This run uses the ASAP7 PDK with modified .lib files. The gates' delay, capacitance and power values were changed, so the results differ from those of the original ASAP7. The other PDK files (.lef, .gds, wire RC) are unchanged.

[src/rtl/bcd_addsub_serial_pkg.sv]
// Shared types and digit helpers for the digit-serial BCD adder/subtractor.
package bcd_pkg;

    localparam int DIGIT_W = 4;

    typedef enum logic [2:0] {IDLE, CHECK, CALC, FIX, DONE} state_t;

    function automatic logic [DIGIT_W-1:0] nines_comp(input logic [DIGIT_W-1:0] d);
        return 4'd9 - d;
    endfunction

    function automatic logic digit_invalid(input logic [DIGIT_W-1:0] d);
        return d > 4'd9;
    endfunction

endpackage

[src/rtl/bcd_addsub_serial_digit_adder.sv]
// One-digit BCD adder: binary add with carry-in, then +6 correction when the result exceeds 9.
module bcd_digit_adder
    import bcd_pkg::*;
(
    input  logic [DIGIT_W-1:0] x,
    input  logic [DIGIT_W-1:0] y,
    input  logic               ci,
    output logic [DIGIT_W-1:0] s,
    output logic               co
);

    logic [DIGIT_W:0]   w_bin;
    logic [DIGIT_W-1:0] w_adj;

    assign w_bin = {1'b0, x} + {1'b0, y} + {{DIGIT_W{1'b0}}, ci};
    assign co    = w_bin > 5'd9;
    // The +6 wraps the low nibble past 16, which is exactly the decimal digit we want.
    assign w_adj = w_bin[DIGIT_W-1:0] + 4'd6;
    assign s     = co ? w_adj : w_bin[DIGIT_W-1:0];

endmodule

[src/rtl/bcd_addsub_serial.sv]
// Digit-serial packed-BCD add/subtract with sign-magnitude result and invalid-digit detection.
module bcd_addsub_serial
    import bcd_pkg::*;
#(
    parameter int NDIG = 4
) (
    input  logic                    clk,
    input  logic                    rst_n,
    input  logic                    in_valid,
    output logic                    in_ready,
    input  logic                    op,
    input  logic [DIGIT_W*NDIG-1:0] a,
    input  logic [DIGIT_W*NDIG-1:0] b,
    output logic                    out_valid,
    input  logic                    out_ready,
    output logic [DIGIT_W*NDIG-1:0] sum,
    output logic                    cout,
    output logic                    neg,
    output logic                    err
);

    localparam int W     = DIGIT_W * NDIG;
    localparam int IDX_W = (NDIG > 1) ? $clog2(NDIG) : 1;
    localparam logic [IDX_W-1:0] LAST_IDX = IDX_W'(NDIG - 1);

    state_t             r_state;
    logic [W-1:0]       r_a;
    logic [W-1:0]       r_b;
    logic [W-1:0]       r_res;
    logic [W-1:0]       r_sum;
    logic [IDX_W-1:0]   r_idx;
    logic               r_op;
    logic               r_carry;
    logic               r_cout_flag;
    logic               r_neg_flag;
    logic               r_err_flag;
    logic               r_out_valid;
    logic               r_cout;
    logic               r_neg;
    logic               r_err;

    logic [NDIG-1:0]    w_digit_bad;
    logic               w_any_bad;
    logic               w_in_fix;
    logic [DIGIT_W-1:0] w_x;
    logic [DIGIT_W-1:0] w_y;
    logic [DIGIT_W-1:0] w_s;
    logic               w_co;
    logic [W+DIGIT_W-1:0] w_res_shift;

    generate
        for (genvar gi = 0; gi < NDIG; gi++) begin : g_chk
            assign w_digit_bad[gi] = digit_invalid(r_a[gi*DIGIT_W +: DIGIT_W])
                                   | digit_invalid(r_b[gi*DIGIT_W +: DIGIT_W]);
        end
    endgenerate

    assign w_any_bad = |w_digit_bad;

    // FIX negates the stored result: 0 + (9 - s_i) + c, reusing the same digit adder.
    assign w_in_fix = (r_state == FIX);
    assign w_x      = w_in_fix ? '0 : r_a[DIGIT_W-1:0];
    assign w_y      = w_in_fix ? nines_comp(r_res[DIGIT_W-1:0])
                    : (r_op ? nines_comp(r_b[DIGIT_W-1:0]) : r_b[DIGIT_W-1:0]);

    bcd_digit_adder u_digit_adder (
        .x  (w_x),
        .y  (w_y),
        .ci (r_carry),
        .s  (w_s),
        .co (w_co)
    );

    // New digit enters at the top so digit 0 lands at the bottom after NDIG steps.
    assign w_res_shift = {w_s, r_res};

    always_ff @(posedge clk or negedge rst_n) begin
        if (!rst_n) begin
            r_state     <= IDLE;
            r_a         <= '0;
            r_b         <= '0;
            r_res       <= '0;
            r_sum       <= '0;
            r_idx       <= '0;
            r_op        <= 1'b0;
            r_carry     <= 1'b0;
            r_cout_flag <= 1'b0;
            r_neg_flag  <= 1'b0;
            r_err_flag  <= 1'b0;
            r_out_valid <= 1'b0;
            r_cout      <= 1'b0;
            r_neg       <= 1'b0;
            r_err       <= 1'b0;
        end else begin
            case (r_state)
                IDLE: begin
                    if (in_valid) begin
                        r_a     <= a;
                        r_b     <= b;
                        r_op    <= op;
                        r_state <= CHECK;
                    end
                end
                CHECK: begin
                    r_idx       <= '0;
                    r_carry     <= r_op;
                    r_res       <= '0;
                    r_cout_flag <= 1'b0;
                    r_neg_flag  <= 1'b0;
                    r_err_flag  <= w_any_bad;
                    r_state     <= w_any_bad ? DONE : CALC;
                end
                CALC: begin
                    r_a     <= r_a >> DIGIT_W;
                    r_b     <= r_b >> DIGIT_W;
                    r_res   <= w_res_shift[W+DIGIT_W-1:DIGIT_W];
                    r_carry <= w_co;
                    if (r_idx == LAST_IDX) begin
                        r_idx <= '0;
                        if (!r_op) begin
                            r_cout_flag <= w_co;
                            r_state     <= DONE;
                        end else if (w_co) begin
                            r_state <= DONE;
                        end else begin
                            r_neg_flag <= 1'b1;
                            r_carry    <= 1'b1;
                            r_state    <= FIX;
                        end
                    end else begin
                        r_idx <= r_idx + IDX_W'(1);
                    end
                end
                FIX: begin
                    r_res   <= w_res_shift[W+DIGIT_W-1:DIGIT_W];
                    r_carry <= w_co;
                    if (r_idx == LAST_IDX) begin
                        r_idx   <= '0;
                        r_state <= DONE;
                    end else begin
                        r_idx <= r_idx + IDX_W'(1);
                    end
                end
                DONE: begin
                    if (!r_out_valid) begin
                        r_out_valid <= 1'b1;
                        r_sum       <= r_err_flag ? '0 : r_res;
                        r_cout      <= r_cout_flag & ~r_err_flag;
                        r_neg       <= r_neg_flag & ~r_err_flag;
                        r_err       <= r_err_flag;
                    end else if (out_ready) begin
                        r_out_valid <= 1'b0;
                        r_state     <= IDLE;
                    end
                end
                default: r_state <= IDLE;
            endcase
        end
    end

    assign in_ready  = (r_state == IDLE);
    assign out_valid = r_out_valid;
    assign sum       = r_sum;
    assign cout      = r_cout;
    assign neg       = r_neg;
    assign err       = r_err;

endmodule

[config.mk]
export PLATFORM = asap7
export DESIGN_NAME = bcd_addsub_serial
export DESIGN_NICKNAME = d
export VERILOG_FILES = /design/src/rtl/bcd_addsub_serial_pkg.sv /design/src/rtl/bcd_addsub_serial_digit_adder.sv /design/src/rtl/bcd_addsub_serial.sv
export SDC_FILE = /design/constraint.sdc
export NUM_CORES = 1
export LEC_CHECK = 0
export ABC_AREA = 1
export BUFFER_PORTS_ARGS = -buffer_cell BUFx2_ASAP7_75t_R
export CAP_MARGIN = 10
export CORE_MARGIN = 1
export CORE_UTILIZATION = 59
export CORNER = WC
export CTS_CLUSTER_DIAMETER = 15
export CTS_CLUSTER_SIZE = 14
export DETAILED_ROUTE_END_ITERATION = 10
export PLACE_DENSITY = 0.82
export REMOVE_ABC_BUFFERS = 1
export SETUP_SLACK_MARGIN = 20.0
export SLEW_MARGIN = 20
export SYNTH_ARGS = -nofsm -noshare
export SYNTH_HDL_FRONTEND = slang
export SYNTH_HIERARCHICAL = 1
export SYNTH_MINIMUM_KEEP_SIZE = 0
export SYNTH_SLANG_ARGS = --single-unit
export WC_NLDM_LIB_FILES = /design/modified/asap7sc7p5t_AO_RVT_SS_nldm_211120.lib /design/modified/asap7sc7p5t_INVBUF_RVT_SS_nldm_220122.lib /design/modified/asap7sc7p5t_OA_RVT_SS_nldm_211120.lib /design/modified/asap7sc7p5t_SIMPLE_RVT_SS_nldm_211120.lib /design/modified/asap7sc7p5t_SEQ_RVT_SS_nldm_220123.lib
[constraint.sdc]
# times in ps, capacitances in fF
create_clock -name clk -period 910 [get_ports clk]
set_input_delay 91 -clock clk [delete_from_list [all_inputs] [get_ports clk]]
set_output_delay 91 -clock clk [all_outputs]
set_load 5 [all_outputs]
[asap7_excerpts/config.mk]
# From asap7/config.mk (excerpt)
# The design's config.mk overrides what is set with ?=.
export DONT_USE_CELLS          = *x1p*_ASAP7* *xp*_ASAP7*
export DONT_USE_CELLS          += SDF* ICG*
export IO_PLACER_H             ?= M4
export IO_PLACER_V             ?= M5
export MIN_ROUTING_LAYER       ?= M2
export MIN_CLK_ROUTING_LAYER   ?= M4
export MAX_ROUTING_LAYER       ?= M7
[asap7_excerpts/tech.lef]
# From asap7/lef/asap7_tech_1x_201209.lef (excerpt)
LAYER M2
  TYPE ROUTING ;
  DIRECTION HORIZONTAL ;
  WIDTH 0.018 ;
  PITCH 0.045 0.036 ;
END M2
LAYER M3
  TYPE ROUTING ;
  DIRECTION VERTICAL ;
  PITCH 0.036 ;
  WIDTH 0.018 ;
END M3
LAYER M4
  TYPE ROUTING ;
  DIRECTION HORIZONTAL ;
  PITCH 0.048 ;
  WIDTH 0.024 ;
END M4
LAYER M5
  TYPE ROUTING ;
  DIRECTION VERTICAL ;
  PITCH 0.048 ;
  WIDTH 0.024 ;
END M5
LAYER M6
  TYPE ROUTING ;
  DIRECTION HORIZONTAL ;
  PITCH 0.064 ;
  WIDTH 0.032 ;
END M6
LAYER M7
  TYPE ROUTING ;
  DIRECTION VERTICAL ;
  PITCH 0.064 ;
  WIDTH 0.032 ;
  TYPE ROUTING ;
  DIRECTION VERTICAL ;
END M7
# From asap7/lef/asap7sc7p5t_28_R_1x_220121a.lef (excerpt)
SITE asap7sc7p5t
  CLASS CORE ;
  SIZE 0.054 BY 0.270 ;
END asap7sc7p5t
[asap7_excerpts/setRC.tcl]
# From asap7/setRC.tcl (excerpt)
# Resistance in kohm and capacitance in fF, per um of wire. Final timing uses extracted values instead.
set_layer_rc -layer M2 -resistance 4.62311E-02 -capacitance 1.84542E-01
set_layer_rc -layer M3 -resistance 3.63251E-02 -capacitance 1.53955E-01
set_layer_rc -layer M4 -resistance 2.03083E-02 -capacitance 1.89434E-01
set_layer_rc -layer M5 -resistance 1.93005E-02 -capacitance 1.71593E-01
set_layer_rc -layer M6 -resistance 1.18619E-02 -capacitance 1.76146E-01
set_layer_rc -layer M7 -resistance 1.25311E-02 -capacitance 1.47030E-01
set_wire_rc -signal -resistance 3.23151E-02 -capacitance 1.73323E-01
set_wire_rc -clock -resistance 5.13971E-02 -capacitance 1.44549E-01
[asap7_excerpts/modified/cells.lib]
/* modified .lib: these are not the original PDK's values */
/* An excerpt, not the whole library; the values are the modified ones that the flow read. Cells:
   for some kinds of gate, the type with the most instances after synthesis (run 1). It also covers
   part of the worst setup path after synthesis (run 1). Delay tables are given for some arcs of
   that path, cut to the rows and columns near its slews and loads. Of an arc's conditions, only
   those that set its delay on the path are kept. The other tables are samples, cut to their first
   index points. All files have the units and conditions of the first. Other cells, attributes and
   tables are omitted. */
/* /design/modified/asap7sc7p5t_AO_RVT_SS_nldm_211120.lib (modified) */
library (asap7sc7p5t_AO_RVT_SS_nldm_211120) {
  delay_model : table_lookup;
  capacitive_load_unit (1,ff);
  leakage_power_unit : "1pW";
  time_unit : "1ps";
  voltage_unit : "1V";
  nom_voltage : 0.63;
  lu_table_template (delay_template_7x7_x1) {
    variable_1 : input_net_transition;
    variable_2 : total_output_net_capacitance;
  }
  cell (AO21x1_ASAP7_75t_R) {
    area : 0.08748;
    leakage_power () {
      value : 1356.23;
    }
    pin (Y) {
      direction : output;
      function : "(A1 * A2) + (B)";
      timing () {
        related_pin : "A2";
        timing_sense : positive_unate;
        timing_type : combinational;
        cell_rise (delay_template_7x7_x1) {
          index_1 ("5, 10, 20, 40, 80");
          index_2 ("0.72, 1.44");
          values ( \
            "18.5938, 22.5703", \
            "19.7209, 23.6871", \
            "22.2106, 26.1685", \
            "26.4485, 30.4429", \
            "32.1592, 36.2293" \
          );
        }
      }
    }
    pin (A1) {
      direction : input;
      capacitance : 0.411605;
    }
    pin (A2) {
      direction : input;
      capacitance : 0.422602;
    }
    pin (B) {
      direction : input;
      capacitance : 0.423313;
    }
  }
}
/* /design/modified/asap7sc7p5t_INVBUF_RVT_SS_nldm_220122.lib (modified) */
library (asap7sc7p5t_INVBUF_RVT_SS_nldm_211120) {
  lu_table_template (delay_template_7x7_x1) {
    variable_1 : input_net_transition;
    variable_2 : total_output_net_capacitance;
  }
  power_lut_template (power_template_7x7_x1) {
    variable_1 : input_transition_time;
    variable_2 : total_output_net_capacitance;
  }
  cell (BUFx2_ASAP7_75t_R) {
    area : 0.0729;
    leakage_power () {
      value : 2319.66;
    }
    pin (Y) {
      direction : output;
      function : "A";
    }
    pin (A) {
      direction : input;
      capacitance : 0.521695;
    }
  }
  cell (BUFx6f_ASAP7_75t_R) {
    area : 0.1458;
    pin (Y) {
      direction : output;
      function : "A";
      timing () {
        related_pin : "A";
        timing_sense : positive_unate;
        timing_type : combinational;
        cell_rise (delay_template_7x7_x1) {
          index_1 ("10, 20");
          index_2 ("2.88, 5.76");
          values ( \
            "17.9483, 21.0302", \
            "20.8722, 23.8772" \
          );
        }
      }
    }
    pin (A) {
      direction : input;
      capacitance : 1.15282;
    }
  }
  cell (INVx1_ASAP7_75t_R) {
    area : 0.04374;
    leakage_power () {
      value : 707.158;
    }
    pin (Y) {
      direction : output;
      function : "!A";
      timing () {
        related_pin : "A";
        timing_sense : negative_unate;
        timing_type : combinational;
        cell_rise (delay_template_7x7_x1) {
          index_1 ("40, 80");
          index_2 ("2.88, 5.76");
          values ( \
            "38.7511, 58.1141", \
            "52.4202, 74.0654" \
          );
        }
      }
      internal_power () {
        related_pin : "A";
        rise_power (power_template_7x7_x1) {
          index_1 ("5, 10, 20");
          index_2 ("0.72, 1.44");
          values ( \
            "0.0949196, 0.0963849", \
            "0.0922062, 0.0942948", \
            "0.0890971, 0.0905411" \
          );
        }
      }
    }
    pin (A) {
      direction : input;
      capacitance : 0.625067;
    }
  }
}
/* /design/modified/asap7sc7p5t_OA_RVT_SS_nldm_211120.lib (modified) */
library (asap7sc7p5t_OA_RVT_SS_nldm_211120) {
  lu_table_template (delay_template_7x7_x1) {
    variable_1 : input_net_transition;
    variable_2 : total_output_net_capacitance;
  }
  cell (OA21x2_ASAP7_75t_R) {
    area : 0.10206;
    pin (Y) {
      direction : output;
      function : "(A1 * B) + (A2 * B)";
      timing () {
        related_pin : "A2";
        timing_sense : positive_unate;
        timing_type : combinational;
        cell_fall (delay_template_7x7_x1) {
          index_1 ("20, 40, 80");
          index_2 ("1.44, 2.88");
          values ( \
            "38.2348, 43.2691", \
            "44.1267, 49.1357", \
            "53.988, 59.1852" \
          );
        }
      }
    }
    pin (A1) {
      direction : input;
      capacitance : 0.446314;
    }
    pin (A2) {
      direction : input;
      capacitance : 0.472344;
    }
    pin (B) {
      direction : input;
      capacitance : 0.462499;
    }
  }
  cell (OAI21x1_ASAP7_75t_R) {
    area : 0.11664;
    leakage_power () {
      value : 1508.28;
    }
    pin (Y) {
      direction : output;
      function : "(!A1 * !A2) + (!B)";
    }
    pin (A1) {
      direction : input;
      capacitance : 0.894569;
    }
    pin (A2) {
      direction : input;
      capacitance : 0.760699;
    }
    pin (B) {
      direction : input;
      capacitance : 1.01578;
    }
  }
}
/* /design/modified/asap7sc7p5t_SIMPLE_RVT_SS_nldm_211120.lib (modified) */
library (asap7sc7p5t_SIMPLE_RVT_SS_nldm_211120) {
  lu_table_template (delay_template_7x7_x1) {
    variable_1 : input_net_transition;
    variable_2 : total_output_net_capacitance;
  }
  power_lut_template (power_template_7x7_x1) {
    variable_1 : input_transition_time;
    variable_2 : total_output_net_capacitance;
  }
  cell (AND3x1_ASAP7_75t_R) {
    area : 0.08748;
    leakage_power () {
      value : 1492.72;
    }
    pin (Y) {
      direction : output;
      function : "(A * B * C)";
      timing () {
        related_pin : "A";
        timing_sense : positive_unate;
        timing_type : combinational;
        cell_rise (delay_template_7x7_x1) {
          index_1 ("5, 10");
          index_2 ("0.72, 1.44");
          values ( \
            "34.6284, 40.9278", \
            "35.9355, 42.1978" \
          );
        }
      }
    }
    pin (A) {
      direction : input;
      capacitance : 0.455394;
    }
    pin (B) {
      direction : input;
      capacitance : 0.42424;
    }
    pin (C) {
      direction : input;
      capacitance : 0.423585;
    }
  }
  cell (FAx1_ASAP7_75t_R) {
    area : 0.20412;
    leakage_power () {
      value : 3736.29;
    }
    pin (CON) {
      direction : output;
      function : "(!A * !B) + (!A * !CI) + (!B * !CI)";
    }
    pin (SN) {
      direction : output;
      function : "(A * B * !CI) + (A * !B * CI) + (!A * B * CI) + (!A * !B * !CI)";
      timing () {
        related_pin : "CI";
        timing_sense : positive_unate;
        timing_type : combinational;
        when : "(!A * B)";
        cell_fall (delay_template_7x7_x1) {
          index_1 ("20, 40");
          index_2 ("1.44, 2.88");
          values ( \
            "65.9758, 100.965", \
            "70.3282, 105.563" \
          );
        }
      }
    }
    pin (A) {
      direction : input;
      capacitance : 1.78231;
    }
    pin (B) {
      direction : input;
      capacitance : 1.95016;
    }
    pin (CI) {
      direction : input;
      capacitance : 1.47987;
    }
  }
  cell (NAND2x1_ASAP7_75t_R) {
    area : 0.08748;
    leakage_power () {
      value : 1223.88;
    }
    pin (Y) {
      direction : output;
      function : "(!A) + (!B)";
      timing () {
        related_pin : "A";
        timing_sense : negative_unate;
        timing_type : combinational;
        cell_rise (delay_template_7x7_x1) {
          index_1 ("5, 10, 20");
          index_2 ("0.72, 1.44");
          values ( \
            "16.6058, 21.8713", \
            "18.4298, 23.7405", \
            "22.3544, 27.6329" \
          );
        }
      }
    }
    pin (A) {
      direction : input;
      capacitance : 1.10063;
    }
    pin (B) {
      direction : input;
      capacitance : 1.10009;
    }
  }
  cell (NOR2x1_ASAP7_75t_R) {
    area : 0.08748;
    leakage_power () {
      value : 2096.42;
    }
    pin (Y) {
      direction : output;
      function : "(!A * !B)";
      timing () {
        related_pin : "B";
        timing_sense : negative_unate;
        timing_type : combinational;
        cell_rise (delay_template_7x7_x1) {
          index_1 ("20, 40");
          index_2 ("1.44, 2.88, 5.76, 11.52");
          values ( \
            "16.1478, 23.272, 37.2349, 64.972", \
            "20.415, 28.0898, 42.0402, 69.8646" \
          );
        }
      }
      internal_power () {
        related_pin : "B";
        rise_power (power_template_7x7_x1) {
          index_1 ("5, 10, 20");
          index_2 ("0.72, 1.44");
          values ( \
            "0.263223, 0.267053", \
            "0.256165, 0.26076", \
            "0.250472, 0.25421" \
          );
        }
      }
    }
    pin (A) {
      direction : input;
      capacitance : 0.78037;
    }
    pin (B) {
      direction : input;
      capacitance : 0.793193;
    }
  }
  cell (OR2x2_ASAP7_75t_R) {
    area : 0.08748;
    pin (Y) {
      direction : output;
      function : "(A) + (B)";
      timing () {
        related_pin : "B";
        timing_sense : positive_unate;
        timing_type : combinational;
        cell_rise (delay_template_7x7_x1) {
          index_1 ("10, 20");
          index_2 ("1.44, 2.88");
          values ( \
            "19.388, 23.1471", \
            "21.935, 25.7254" \
          );
        }
      }
    }
    pin (A) {
      direction : input;
      capacitance : 0.392618;
    }
    pin (B) {
      direction : input;
      capacitance : 0.404061;
    }
  }
  cell (OR3x1_ASAP7_75t_R) {
    area : 0.08748;
    leakage_power () {
      value : 1225.77;
    }
    pin (Y) {
      direction : output;
      function : "(A) + (B) + (C)";
    }
    pin (A) {
      direction : input;
      capacitance : 0.455819;
    }
    pin (B) {
      direction : input;
      capacitance : 0.424049;
    }
    pin (C) {
      direction : input;
      capacitance : 0.424482;
    }
  }
  cell (TIEHIx1_ASAP7_75t_R) {
    area : 0.04374;
    leakage_power () {
      value : 1.64764;
    }
    pin (H) {
      direction : output;
      function : "1";
    }
  }
  cell (XOR2x2_ASAP7_75t_R) {
    area : 0.16038;
    leakage_power () {
      value : 2962.38;
    }
    pin (Y) {
      direction : output;
      function : "(A * !B) + (!A * B)";
      timing () {
        related_pin : "A";
        timing_sense : positive_unate;
        timing_type : combinational;
        when : "!B";
        cell_rise (delay_template_7x7_x1) {
          index_1 ("5, 10");
          index_2 ("1.44, 2.88");
          values ( \
            "32.7206, 38.7684", \
            "34.1634, 40.1983" \
          );
        }
      }
    }
    pin (A) {
      direction : input;
      capacitance : 1.02518;
    }
    pin (B) {
      direction : input;
      capacitance : 1.0904;
    }
  }
}
/* /design/modified/asap7sc7p5t_SEQ_RVT_SS_nldm_220123.lib (modified) */
library (asap7sc7p5t_SEQ_RVT_SS_nldm_220123) {
  lu_table_template (delay_template_7x7) {
    variable_1 : input_net_transition;
    variable_2 : total_output_net_capacitance;
  }
  power_lut_template (passive_power_template_7x1) {
    variable_1 : input_transition_time;
  }
  cell (DFFASRHQNx1_ASAP7_75t_R) {
    area : 0.37908;
    leakage_power () {
      value : 5205.71;
    }
    pin (QN) {
      direction : output;
      function : "IQN";
      timing () {
        related_pin : "CLK";
        timing_sense : non_unate;
        timing_type : rising_edge;
        cell_rise (delay_template_7x7) {
          index_1 ("5, 10, 20");
          index_2 ("1.44, 2.88");
          values ( \
            "76.8585, 89.2624", \
            "78.5667, 90.967", \
            "81.9947, 94.3966" \
          );
        }
      }
    }
    pin (CLK) {
      direction : input;
      capacitance : 0.403603;
      internal_power () {
        when : "(!D * !RESETN * !SETN * !QN)";
        rise_power (passive_power_template_7x1) {
          index_1 ("5, 10");
          values ( \
            "0.263212, 0.261263" \
          );
        }
      }
    }
    pin (D) {
      direction : input;
      capacitance : 0.490864;
    }
    pin (RESETN) {
      direction : input;
      capacitance : 0.654743;
    }
    pin (SETN) {
      direction : input;
      capacitance : 0.954561;
    }
    ff (IQN,IQNN) {
      clear : "!SETN";
      clocked_on : "CLK";
      next_state : "!D";
      preset : "!RESETN";
    }
  }
}
# results with the modified .lib
---- Word level (Yosys, flattened, before mapping) ----
Index checks and enable logic that the tools add are counted.
storage, ports and cells
  bits in registers ....................... 78
  input bits .............................. 37
  output and inout port bits .............. 21
  word-level logic and storage cells ...... 97
operators by class
  $add $sub $neg .......................... 6
  order comparisons ....................... 9
  equal/unequal tests ..................... 13
  mux-type cells .......................... 33
  bitwise gates (word level) .............. 8
  reductions and logical operators ........ 13
operator list
  kind                                                count
  case mux 16 bit (2 select lines)                    3
  two-way mux 16 bit                                  3
  > comparator 4 bit, second input constant           8
  two-way mux 3 bit                                   8
  two-way mux 4 bit                                   4
  case mux 3 bit (5 select lines)                     1
  inequality test 2 bit, second input constant        7
  two-way mux 1 bit                                   9
  subtractor 4 bit, first input constant              2
  == test 3 x 2 -> 1 bit, second input constant       2
  AND reduction 2 bit                                 3
  nonzero test 2 bit                                  3
  adder 4 x 4 -> 5 bit                                1
  adder 5 x 1 -> 5 bit                                1
  > comparator 5 x 4 -> 1 bit, second input constant  1
  AND reduction 5 bit                                 1
  adder 4 x 3 -> 4 bit, second input constant         1
  bitwise OR 1 bit                                    4
  case mux 1 bit (2 select lines)                     2
  case mux 2 bit (2 select lines)                     1
  AND reduction 4 bit                                 1
  OR reduction 4 bit                                  1
  == test 3 x 1 -> 1 bit, second input constant       1
  == test 3 bit, second input constant                1
  11 further kinds                                    13

---- Depth between registers and ports, before layout ----
Gate-level depths: netlist (run 1).
  depth after elaboration ................. 10
  gate-level depth with buffers ........... 21
  gate-level depth less buffers ........... 19

---- Modules after synthesis ----
The synthesis (run 1) kept the hierarchy.
by module, submodules not included
  module             times used  cells an instance  area an instance (um^2)  seq. area each (um^2)
  bcd_addsub_serial  1           462                62.096                   29.568
  bcd_digit_adder    1           38                 3.966                    0.000

---- Worst setup path before layout (run 1) ----
Ideal clock, no wire load.
  path kind ............................... register to register
  from .................................... register r_state[2]
  to ...................................... register r_state[2]
  setup time .............................. 32.3 ps
  arrival time ............................ 655.7 ps
  data required time ...................... 877.7 ps
  path slack .............................. 222.0 ps
  stages on the path, launching flop included .. 21
  path buffers ............................ 2
  cells stage by stage .................... DFFASRHQNx1 > INVx2 > NOR2x1 > INVx2 > NOR2x1 > INVx1 > AO21x1 > BUFx2 > FAx1 > INVx1 > OA21x2 > AOI21x1 > INVx1 > FAx1 > INVx1 > AO21x1 > BUFx6f > OR2x2 > AO21x1 > NOR2x1 > AOI21x1
on the way
  word-level cells in the longest chain between the ends .. 9
RTL lines
  element                          RTL line                             RTL
  from (decl)                      bcd_addsub_serial.sv:26              state_t r_state;
  from (signal assigned)           bcd_addsub_serial.sv:111             r_state <= w_any_bad ? DONE : CALC;
  == test 3 x 2 -> 1 bit           bcd_addsub_serial.sv:61              assign w_in_fix = (r_state == FIX);
  two-way mux 4 bit                bcd_addsub_serial.sv:63              assign w_y = w_in_fix ? nines_comp(r_res[DIGIT_W-1:0])
  net w_y[0]                       bcd_addsub_serial.sv:46              logic [DIGIT_W-1:0] w_y;
  adder 4 x 4 -> 5 bit             bcd_addsub_serial_digit_adder.sv:15  assign w_bin = {1'b0, x} + {1'b0, y} + {{DIGIT_W{1'b0}}, ci};
  adder 5 x 1 -> 5 bit             bcd_addsub_serial_digit_adder.sv:15
  > comparator 5 x 4 -> 1 bit      bcd_addsub_serial_digit_adder.sv:16  assign co = w_bin > 5'd9;
  net w_co                         bcd_addsub_serial.sv:48              logic w_co;
  two-way mux 3 bit                bcd_addsub_serial.sv:123             end else if (w_co) begin
  two-way mux 3 bit                bcd_addsub_serial.sv:120             if (!r_op) begin
  two-way mux 3 bit                bcd_addsub_serial.sv:118             if (r_idx == LAST_IDX) begin
  case mux 3 bit (5 select lines)  bcd_addsub_serial.sv:95              case (r_state)
The timed path passes the listed nets, and every way through them passes these cells. The select of a mux whose other input is x is not followed.
A chain may end at the register's enable or synchronous reset.

---- Worst setup path after layout (run 1) ----
  from .................................... register r_state[2]
  to ...................................... register r_state[2]
on the way
  word-level cells in the longest chain between the ends .. 9
RTL lines
  element                                      RTL line
  == test 3 x 2 -> 1 bit *                     bcd_addsub_serial.sv:61
  two-way mux 4 bit, on equally long branches  bcd_addsub_serial.sv:62, bcd_addsub_serial.sv:63
  adder 4 x 4 -> 5 bit *                       bcd_addsub_serial_digit_adder.sv:15
  adder 5 x 1 -> 5 bit *                       bcd_addsub_serial_digit_adder.sv:15
  > comparator 5 x 4 -> 1 bit *                bcd_addsub_serial_digit_adder.sv:16
  net w_co                                     bcd_addsub_serial.sv:48
  two-way mux 3 bit *                          bcd_addsub_serial.sv:123
  two-way mux 3 bit *                          bcd_addsub_serial.sv:120
  two-way mux 3 bit *                          bcd_addsub_serial.sv:118
  case mux 3 bit (5 select lines) *            bcd_addsub_serial.sv:95
The timed path passes the listed nets; every way through them passes the cells marked *. The select of a mux whose other input is x is not followed.

---- Cells and area after synthesis (run 1), for the excerpt's cell types ----
instances and area
  cell              count  area of all instances (um^2)
  INVx1             101    4.418
  NOR2x1            82     7.173
  DFFASRHQNx1       78     29.568
  BUFx2             52     3.791
  AO21x1            49     4.287
  OAI21x1           10     1.166
  NAND2x1           6      0.525
  OA21x2            4      0.408
  AND3x1            4      0.350
  OR3x1             4      0.350
  FAx1              3      0.612
  XOR2x2            3      0.481
  BUFx6f            2      0.292
  OR2x2             1      0.087
  TIEHIx1           1      0.044
  other types (17)  100    12.510
  all cells         500    66.062

---- Worst setup path after synthesis (run 1), arc by arc ----
Ideal clock, no wire load.
start of the path
  path kind ............................... register to register
  clock arrival at the launching flip-flop .. 0.0 ps
arcs
  cell         timing arc  edge in and out  input slew (ps)  fanout  load capacitance (fF)  cell delay (ps)  arrival at the output (ps)
  DFFASRHQNx1  CLK -> QN   rise -> rise     0.0              4       2.46                   83.9             83.9
  INVx2        A -> Y      rise -> fall     51.7             5       3.36                   28.2             112.2
  NOR2x1       B -> Y      fall -> rise     29.8             2       1.72                   19.7             131.8
  INVx2        A -> Y      rise -> fall     29.7             5       4.36                   24.9             156.8
  NOR2x1       B -> Y      fall -> rise     28.6             9       6.33                   42.1             198.8
  INVx1        A -> Y      rise -> fall     75.9             4       2.06                   38.1             236.9
  AO21x1       A1 -> Y     fall -> fall     40.5             1       0.52                   29.5             266.4
  BUFx2        A -> Y      fall -> fall     10.6             1       1.78                   24.5             290.9
  FAx1         A -> CON    fall -> rise     13.3             1       0.63                   24.4             315.3
  INVx1        A -> Y      rise -> fall     43.5             3       2.36                   31.3             346.6
  OA21x2       A2 -> Y     fall -> fall     34.5             1       0.71                   40.0             386.5
  AOI21x1      A2 -> Y     fall -> rise     13.7             1       0.63                   12.6             399.1
  INVx1        A -> Y      rise -> fall     18.6             1       1.48                   17.8             416.9
  FAx1         CI -> SN    fall -> fall     20.0             3       2.01                   79.9             496.8
  INVx1        A -> Y      fall -> rise     59.8             5       3.05                   46.7             543.6
  AO21x1       A2 -> Y     rise -> rise     59.6             1       1.15                   31.7             575.2
  BUFx6f       A -> Y      rise -> rise     18.6             4       3.28                   20.9             596.1
  OR2x2        B -> Y      rise -> rise     11.4             1       0.42                   17.1             613.2
  AO21x1       A2 -> Y     rise -> rise     7.9              1       0.76                   19.4             632.6
  NOR2x1       A -> Y      rise -> fall     14.1             1       0.71                   11.5             644.1
  AOI21x1      A2 -> Y     fall -> rise     11.9             1       0.49                   11.6             655.7
at the end point
  arrival time ............................ 655.7 ps
  data required time ...................... 877.7 ps
  path slack .............................. 222.0 ps

# results with the modified .lib
==> impl_metrics.py, run 1 <==
metrics = {
    "global_routing": {
        "grt_max_degree": 42,
        "grt_pass1_wl_um": 1820,
        "grt_usage": 0.0867,
        "grt_pass1_vias": 4108,
        "gr-total-overflow": 0,
    },
    "pwr": {
        "p_total_w": 0.000511,
        "p_per_area_nw_per_um2": 7030,
        "leakagePower_nw": 735,
        "ir_drop_uv": 3020,
    },
    "sta": {
        "tns_ps": 0,
        "worst_pin_slew_ps": 216,
        "rsz0062_at_grt": "no",
        "relSlewSlack": 0.326,
        "setup_violations": 0,
        "finalCritPeriodShare": 0.809,
        "min_period_ps": 736,
        "hold_viol_final": 0,
        "clock-skew-final_ps": 7.63,
        "fmax_mhz": 1360,
        "drv_slew": 0,
    },
    "status": {
        "outcome": "finished clean",
    },
    "logic_synthesis": {
        "ys_seq_area_frac": 0.448,
        "netlist_instances": 500,
        "synthFlopType": "DFFASRHQNx1",
        "ys_ff_latch": 78,
        "syn_area_um2": 66.1,
        "synth_comb_area_leader": "compound AO/OA/AOI/OAI gates",
        "synth_compound_area_frac": 0.233,
        "yosys_warnings": 33,
        "synth_xor_area_frac": 0.00971,
        "synthAdderAreaFrac": 0.00927,
        "synthArstFlopShare": 1.00,
        "avgSynthCellArea_um2": 0.132,
        "yosys.area_share.simple": 0.153,
        "synthDistinctLibCells": 32,
    },
    "worst_setup_path": {
        "startpoint_type": "register",
        "worstPathRequired_ps": 968,
        "path_class": "register to register",
        "worstRegToRegCells": 18,
        "critPathCaptureType": "register",
        "cp.arrival_ps": 794,
        "r2r_slack_ps": 174,
        "crit_fanout": 9,
    },
    "cts": {
        "path_clk_slew_ps": 47,
        "cts-htree-levels": 3,
        "post-cts-setup-buffers": 0,
        "insertion_delay_ps": 78,
        "cts_buffers": 9,
        "clockBufferDepth": 2,
        "cts_tree": "built",
        "cts-root-buf": "BUFx2",
        "cts_resized": 0,
        "cts_hold_buf": 0,
        "cts_sinks": 78,
    },
    "floorplanning": {
        "die_x_um": 12.6,
        "die_y_um": 12.6,
        "dieArea_um2": 158,
        "core_um2": 108,
        "ioPinCount": 58,
        "start_util": 0.611,
        "fp-row-count": 38,
    },
    "route": {
        "wl_m3_um": 568,
        "first_pass_iters": 4,
        "vias": 4162,
        "wl_um": 1080,
        "route.detailed.drc": 0,
        "viasPerCell": 6.22,
        "wl_m2_um": 367,
        "wl_m4_um": 107,
        "first_iter_violations": 100,
        "ant_nets": 0,
        "post_drt_wl_per_cell_um": 1.61,
    },
    "layout": {
        "multi_input_area_um2": 26.8,
        "regArea_um2": 29.6,
        "antenna_cells": 0,
        "nFillCells": 581,
        "area_delta_synth_final_pct": 10.1,
        "fin_area_um2": 72.7,
        "fin_nets": 628,
        "drive_gt1_frac": 0.169,
    },
    "placement": {
        "place_area_um2": 71.4,
        "hpwlAfterDp_um": 813,
        "portBuffers": 57,
        "gp_congestion": 0.587,
    },
    "run": {
        "drv_cap": 0,
    },
    "worst_hold_path": {
        "min_path_type": "input port to asynchronous set/reset pin",
    },
}
## layer usage
metal  vias up  GRT usage  share of wire
M7           -          0              0
M6           0          0              0
M5           0     0.0344          0.029
M4          31     0.0298           0.10
M3         226      0.187           0.53
M2        2276      0.172           0.34
M1        1629          -              -
## cells by family (layout without fill, tap and decap cells)
family / count (synthesis) / in the layout
simple gates: 109 / 109
buf+inv: 171 / 187
flops: 78 / 78
fa+ha+maj: 3 / 3
compound gates: 134 / 134
other cells: 1 / 78
xor+xnor: 4 / 4
## state kept, by name, summed over array words and instances (netlist names), 2 cells and up
name / cells
r_state: 3
r_a: 16
r_b: 16
r_res: 16
r_idx: 2
sum: 16
## critical path: stages (launching register included)
cell and delay, ps:
DFFASRHQNx1 103, INVx2 32, NOR2x1 22, INVx2 28
NOR2x1 47, INVx1 43, AO21x1 37, FAx1 30
INVx1 34, OA21x2 42, AOI21x1 13, INVx1 19
FAx1 88, INVx1 58, AO21x1 47, OR2x2 26
AO21x1 21, NOR2x1 12, AOI21x1 12
## synth_stat cells, drive strengths merged (2+ instances only)
master	count	area share
DFFASRHQN	78	0.45
FA	3	0.0093
NOR2	84	0.11
NAND2	6	0.0079
NOR3	4	0.012
OA21	4	0.0062
XOR2	3	0.0073
OAI22	5	0.011
AOI211	4	0.011
AOI21	32	0.056
AND3	4	0.0053
AND2	2	0.0026
INV	109	0.074
AO21	49	0.065
AO32	8	0.014
OAI21	10	0.018
AOI22	17	0.038
AOI221	4	0.012
OR3	4	0.0053
BUF	62	0.072
OR4	3	0.0046
## per-stage QoR
| step | hold slack, ps | instances | util | setup slack [ps] |
|---|---|---|---|---|
| 2_1_floorplan | 65.0 | 515 | - | 134 |
| 4_1_cts | 19.8 | 669 | 0.673 | 181 |
| 3_3_place_gp | 72.3 | 653 | 0.661 | 208 |
| 6_report | 17.9 | 669 | 0.673 | 174 |
| 3_5_place_dp | 74.6 | 653 | 0.661 | 184 |
| 5_1_grt | 16.2 | 669 | 0.673 | 143 |
## where the power goes
part / internal, W / leakage, nW / total (W) / switching [W]
logic: 0.000132 / 497 / 0.000290 / 0.000158
clock network: 0.0000193 / 22.7 / 0.0000462 / 0.0000269
registers: 0.000146 / 215 / 0.000175 / 0.0000287
## final cells by class
| type | count | share of cell area |
|---|---|---|
| repair buffers | 62 | 0.0624 |
| well taps | 76 | 0.0305 |
| tie cells | 78 | 0.0469 |
| clock buffers | 10 | 0.0126 |
| clock inverters | 6 | 0.00541 |
| flip-flops and latches | 78 | 0.407 |
| multi-input cells | 250 | 0.368 |
| inverters | 109 | 0.0674 |
## final timing paths
path | startpoint | end
max reg2reg | r_state[2] | r_state[2]
max in group asynchronous | rst_n | r_carry
min | rst_n | err
min reg2reg | r_b[8] | r_b[8]
max | r_state[2] | r_state[2]
min in group clk | a[9] | r_a[9]
## cell usage in the layout, fill, tap and decap left out, types with 2 or more instances in the layout
cell | netlist | final
TIEHIx1 | 1 | 78
INVx2 | 7 | 10
AOI21x1 | 32 | 32
AND3x1 | 4 | 4
NOR2x2 | 2 | 2
AO21x1 | 49 | 49
NOR2x1 | 82 | 82
NAND2x1 | 6 | 6
FAx1 | 3 | 3
XOR2x2 | 3 | 3
AOI211x1 | 4 | 4
INVx1 | 101 | 101
DFFASRHQNx1 | 78 | 78
BUFx2 | 52 | 70
OR4x1 | 3 | 3
OA21x2 | 4 | 4
NOR3x1 | 3 | 3
OAI21x1 | 10 | 10
AND2x2 | 2 | 2
AOI221x1 | 4 | 4
OAI22x1 | 5 | 5
AOI22x1 | 17 | 17
INVx3 | 1 | 4
OR3x1 | 4 | 4
AO32x1 | 8 | 8
(Power assumes the default switching activity.)
==> inputs of run 2 (changes only) <==
==> constraint.sdc (replaced) <==
# times in ps, capacitances in fF
create_clock -name clk -period 694 [get_ports clk]
set_input_delay 69.4 -clock clk [delete_from_list [all_inputs] [get_ports clk]]
set_output_delay 69.4 -clock clk [all_outputs]
set_load 5 [all_outputs]
# results with the modified .lib
==> impl_metrics.py, run 2 (same netlist as run 1, synthesis figures left out) <==
metrics = {
    "sta": {
        "tns_ps": 0,
        "min_period_ps": 663,
        "finalCritPeriodShare": 0.955,
        "drv_slew": 0,
        "fmax_mhz": 1510,
        "clock-skew-final_ps": 7.43,
        "relSlewSlack": 0.330,
        "hold_viol_final": 0,
        "setup_violations": 0,
        "finalWorstSetupSlack_ps": 31.4,
        "rsz0062_at_grt": "no",
        "worst_pin_slew_ps": 214,
    },
    "pwr": {
        "p_per_area_nw_per_um2": 9340,
        "power_switching_share": 0.405,
        "leakagePower_nw": 773,
        "ir_drop_uv": 3700,
        "net-switching-power_w": 0.000283,
        "seqPwrFrac": 0.328,
        "pwr-share-comb": 0.589,
        "p_int_w": 0.000415,
        "p_total_w": 0.000698,
        "p_clk_frac": 0.082,
    },
    "layout": {
        "area_delta_synth_final_pct": 13.2,
        "final_common_cell": "INVx1",
        "fin_nets": 651,
        "nFillCells": 568,
        "drive_gt1_frac": 0.201,
        "antenna_cells": 0,
        "layout_common_cells": "101 x INVx1, 92 x BUFx2, 82 x NOR2x1",
    },
    "cts": {
        "clockBufferDepth": 2,
        "insertion_delay_ps": 76,
        "cts_sinks": 78,
        "cts_tree": "built",
        "cts_buffers": 9,
        "cts-htree-levels": 3,
        "path_clk_slew_ps": 44,
        "cts-root-buf": "BUFx2",
    },
    "worst_setup_path": {
        "critPathCaptureType": "register",
        "crit_buf_inv": 8,
        "slowest_delay_ps": 105,
        "r2r-start": "r_state[2]",
        "worstPathRequired_ps": 743,
        "worstRegToRegCells": 18,
        "startpoint_type": "register",
        "r2r_end": "r_res[13]",
        "crit_fanout": 8,
        "path_delay_family": "buffers and inverters",
        "cp.arrival_ps": 712,
        "worstPathCellList": "INVx2 -> NOR2x1 -> INVx2 -> NOR2x1 -> BUFx2 -> NOR2x1 -> FAx1 -> INVx1 -> OA21x2 -> AOI21x1 -> INVx1 -> FAx1 -> INVx1 -> BUFx3 -> OA21x2 -> NOR2x1 -> AOI22x1 -> INVx1",
        "r2r_slack_ps": 31,
        "critPathSlowestCell": "DFFASRHQNx1",
        "path_class": "register to register",
    },
    "placement": {
        "pre_cts_slack_ps": 34.5,
        "portBuffers": 57,
        "gp_congestion": 0.585,
        "hpwlAfterDp_um": 816,
    },
    "floorplanning": {
        "ioPinCount": 58,
        "die_x_um": 12.6,
        "fp-row-count": 38,
        "die_y_um": 12.6,
        "dieArea_um2": 158,
        "start_util": 0.611,
        "core_um2": 108,
    },
    "worst_hold_path": {
        "holdPathEnd": "r_a[10]",
        "min_path_type": "input port to register",
        "hp-start": "a[10]",
        "hold_depth": 2,
    },
    "status": {
        "outcome": "finished clean",
    },
    "global_routing": {
        "grt_usage": 0.0840,
        "grt_pass1_wl_um": 1790,
        "grt_max_degree": 36,
        "grt_pass1_vias": 3956,
        "gr-total-overflow": 0,
    },
    "route": {
        "route.detailed.drc": 0,
        "post_drt_wl_per_cell_um": 1.56,
        "first_pass_iters": 3,
        "viasPerCell": 6.14,
        "ant_nets": 0,
        "wl_um": 1080,
        "first_iter_violations": 99,
        "vias": 4247,
    },
    "run": {
        "drv_cap": 0,
    },
}
## run 2: how the worst max path moves through the flow
stage                from    endpoint  slack, ps  cells past startpoint
6_report       r_state[2]   r_res[13]         31                     18
3_5_place_dp   r_state[2]  r_state[2]         34                     18
3_3_place_gp   r_state[2]  r_state[2]         53                     18
4_1_cts        r_state[2]  r_state[2]         31                     18
2_1_floorplan  r_state[2]  r_state[2]        -82                     18
5_1_grt        r_state[2]   r_res[13]         10                     18
## run 2: per-stage QoR
stage          cell area [µm²]  hold WS [ps]  instances  utilization
2_1_floorplan             64.6          43.4        515            -
3_3_place_gp              71.5          72.3        654        0.662
3_5_place_dp              72.0          74.6        656        0.667
4_1_cts                   73.3          2.55        673        0.679
5_1_grt                   74.8         0.109        692        0.692
6_report                  74.8          6.98        692        0.692
## run 2: power by group through the flow
stage | sequential [W] | clock, W | combinational, W
floorplan | 0.000227 | 0 | 0.000326
global placement | 0.000232 | 0 | 0.000377
detailed placement | 0.000233 | 0 | 0.000385
CTS | 0.000230 | 0.0000586 | 0.000387
global route | 0.000233 | 0.0000618 | 0.000434
finish | 0.000229 | 0.0000575 | 0.000412
## run 2: area by class of cell
type	instances	area [µm²]	share of cell area
Clock buffer	12	0.977	0.0131
Clock inverter	4	0.262	0.00351
Inverter	109	4.90	0.0655
Multi-Input combinational cell	250	26.8	0.358
Sequential cell	78	29.6	0.396
Tap cell	76	2.22	0.0296
Tie cell	78	3.41	0.0456
Timing Repair Buffer	85	6.63	0.0887
## run 2: layer usage
| layer | vias to the layer above | global-route usage | wire length, µm |
|---|---|---|---|
| M6 | 0 | 0 | 0 |
| M1 | 1673 | - | - |
| M5 | 0 | 0.0285 | 29 |
| M3 | 230 | 0.175 | 564 |
| M2 | 2314 | 0.179 | 384 |
| M4 | 30 | 0.0296 | 100 |
| M7 | - | 0 | 0 |
## run 2: worst reg2reg max path, delay by kind of cell, from the launching register on
family | cells | stage delay [ps]
adders and majority gates | 2 | 91
DFF | 1 | 105
and+or+nand+nor | 4 | 83
buffers and inverters | 8 | 260
AOI/OAI and AO/OA | 4 | 98
## run 2: what timing repair did
| action | in CTS | in global routing |
|---|---|---|
| setup endpoints to repair | 0 | 4 |
| setup buffers | 0 | 5 |
| hold endpoints to repair | 27 | 14 |
| hold buffers | 1 | 14 |
| gates resized for setup | 0 | 1 |
==> inputs of run 3 (changes only) <==
--- a/config.mk
+++ b/config.mk
@@ -7,7 +7,6 @@
 export LEC_CHECK = 0
 export ABC_AREA = 1
 export BUFFER_PORTS_ARGS = -buffer_cell BUFx2_ASAP7_75t_R
-export CAP_MARGIN = 10
 export CORE_MARGIN = 1
 export CORE_UTILIZATION = 59
 export CORNER = WC
==> constraint.sdc (replaced) <==
# times in ps, capacitances in fF
create_clock -name clk -period 850 [get_ports clk]
set_input_delay 85 -clock clk [delete_from_list [all_inputs] [get_ports clk]]
set_output_delay 85 -clock clk [all_outputs]
set_load 5 [all_outputs]
# results with the modified .lib
==> impl_metrics.py, run 3 (same netlist as run 1, synthesis figures left out) <==
metrics = {
    "status": {
        "outcome": "finished clean",
    },
    "pwr": {
        "power_switching_share": 0.412,
        "net-switching-power_w": 0.000225,
        "p_int_w": 0.000321,
        "p_per_area_nw_per_um2": 7520,
        "p_clk_frac": 0.092,
        "ir_drop_uv": 2980,
        "leakagePower_nw": 735,
        "pwr-share-comb": 0.566,
        "seqPwrFrac": 0.343,
    },
    "global_routing": {
        "gr-total-overflow": 0,
        "grt_max_degree": 44,
        "grt_pass1_wl_um": 1810,
        "grt_pass1_vias": 4105,
        "grt_usage": 0.0855,
    },
    "placement": {
        "portBuffers": 57,
        "pre_cts_slack_ps": 113,
        "dp_cells": 653,
        "gp_congestion": 0.585,
        "hpwlAfterDp_um": 799,
    },
    "cts": {
        "cts_hold_buf": 0,
        "path_clk_slew_ps": 45,
        "insertion_delay_ps": 76,
        "cts-root-buf": "BUFx2",
        "cts-htree-levels": 3,
        "cts_tree": "built",
        "cts_resized": 0,
        "cts_sinks": 78,
        "cts_buffers": 9,
        "clockBufferDepth": 2,
        "post-cts-setup-buffers": 0,
    },
    "floorplanning": {
        "core_um2": 108,
        "die_x_um": 12.6,
        "fp-row-count": 38,
        "die_y_um": 12.6,
        "ioPinCount": 58,
        "dieArea_um2": 158,
        "start_util": 0.611,
    },
    "layout": {
        "drive_gt1_frac": 0.169,
        "layout_common_cells": "101 x INVx1, 82 x NOR2x1, 78 x DFFASRHQNx1, 78 x TIEHIx1, 71 x BUFx2",
        "fin_nets": 628,
        "area_delta_synth_final_pct": 10.1,
        "final_common_cell": "INVx1",
        "antenna_cells": 0,
        "nFillCells": 593,
        "finalNonFillerCells": 669,
    },
    "sta": {
        "fmax_mhz": 1340,
        "finalWorstSetupSlack_ps": 106,
        "rsz0062_at_grt": "no",
        "drv_slew": 0,
        "tns_ps": 0,
        "hold_viol_final": 0,
        "clock-skew-final_ps": 7.68,
        "setup_violations": 0,
        "worst_pin_slew_ps": 223,
        "finalCritPeriodShare": 0.876,
        "relSlewSlack": 0.304,
        "min_period_ps": 744,
    },
    "run": {
        "drv_cap": 0,
    },
    "route": {
        "viasPerCell": 6.26,
        "first_pass_iters": 3,
        "route.detailed.drc": 0,
        "first_iter_violations": 95,
        "vias": 4189,
        "post_drt_wl_per_cell_um": 1.57,
        "wl_um": 1050,
        "ant_nets": 0,
    },
    "worst_setup_path": {
        "startpoint_type": "register",
        "path_class": "register to register",
        "cp-endpoint": "r_state[2]",
        "crit_start": "r_state[2]",
        "worstPathRequired_ps": 907,
        "r2r_slack_ps": 106,
        "cp.arrival_ps": 801,
        "worstRegToRegCells": 18,
        "crit_fanout": 9,
        "r2r-start": "r_state[2]",
        "r2r_end": "r_state[2]",
        "critPathCaptureType": "register",
    },
    "worst_hold_path": {
        "min_path_type": "input port to asynchronous set/reset pin",
    },
}
==> run 3: worst min path at each step <==
stage | from | end | cells past startpoint
detailed placement | r_b[8] | r_b[8] | 1
finish | rst_n | sum[8] | 1
CTS | rst_n | sum[8] | 1
global placement | r_b[8] | r_b[8] | 1
floorplan | rst_n | cout | 0
global route | rst_n | sum[8] | 1
==> run 3: metal layers <==
layer	track usage	wire length, µm	up-vias
M7	0	0	-
M6	0	0	0
M5	0.0316	30	0
M4	0.0321	110	30
M3	0.180	543	233
M2	0.176	365	2299
M1	-	-	1627
==> run 3: area by class of cell <==
class,instances,area [µm²],share of cell area
Tap cell,76,2.22,0.0305
Timing Repair Buffer,62,4.53,0.0623
Multi-Input combinational cell,250,26.8,0.368
Sequential cell,78,29.6,0.407
Inverter,109,4.90,0.0674
Clock buffer,12,1.08,0.0148
Clock inverter,4,0.248,0.00341
Tie cell,78,3.41,0.0469
==> run 3: per-stage QoR <==
step | cell area (µm²) | utilization | hold WS, ps | power [W]
finish | 72.7 | 0.673 | 12.5 | 0.000547
global route | 72.7 | 0.673 | 7.42 | 0.000570
CTS | 72.7 | 0.673 | 12.4 | 0.000548
detailed placement | 71.4 | 0.661 | 72.9 | 0.000499
global placement | 71.4 | 0.661 | 72.2 | 0.000493
floorplan | 64.6 | - | 59.0 | 0.000452
==> run 3: worst max-delay path, stage by stage (launching register included) <==
cell	delay [ps]
DFFASRHQNx1	103
INVx2	32
NOR2x1	21
INVx2	27
NOR2x1	47
INVx1	47
AO21x1	38
FAx1	28
INVx1	33
OA21x2	43
AOI21x1	14
INVx1	19
FAx1	90
INVx1	59
AO21x1	48
OR2x2	27
AO21x1	21
NOR2x1	13
AOI21x1	13
==> run 3: power by group through the flow <==
stage	combinational (W)	clock [W]	sequential, W
2_1_floorplan	0.000266	0	0.000186
3_3_place_gp	0.000304	0	0.000189
3_5_place_dp	0.000309	0	0.000190
4_1_cts	0.000310	0.0000506	0.000187
5_1_grt	0.000326	0.0000535	0.000190
6_report	0.000309	0.0000502	0.000187
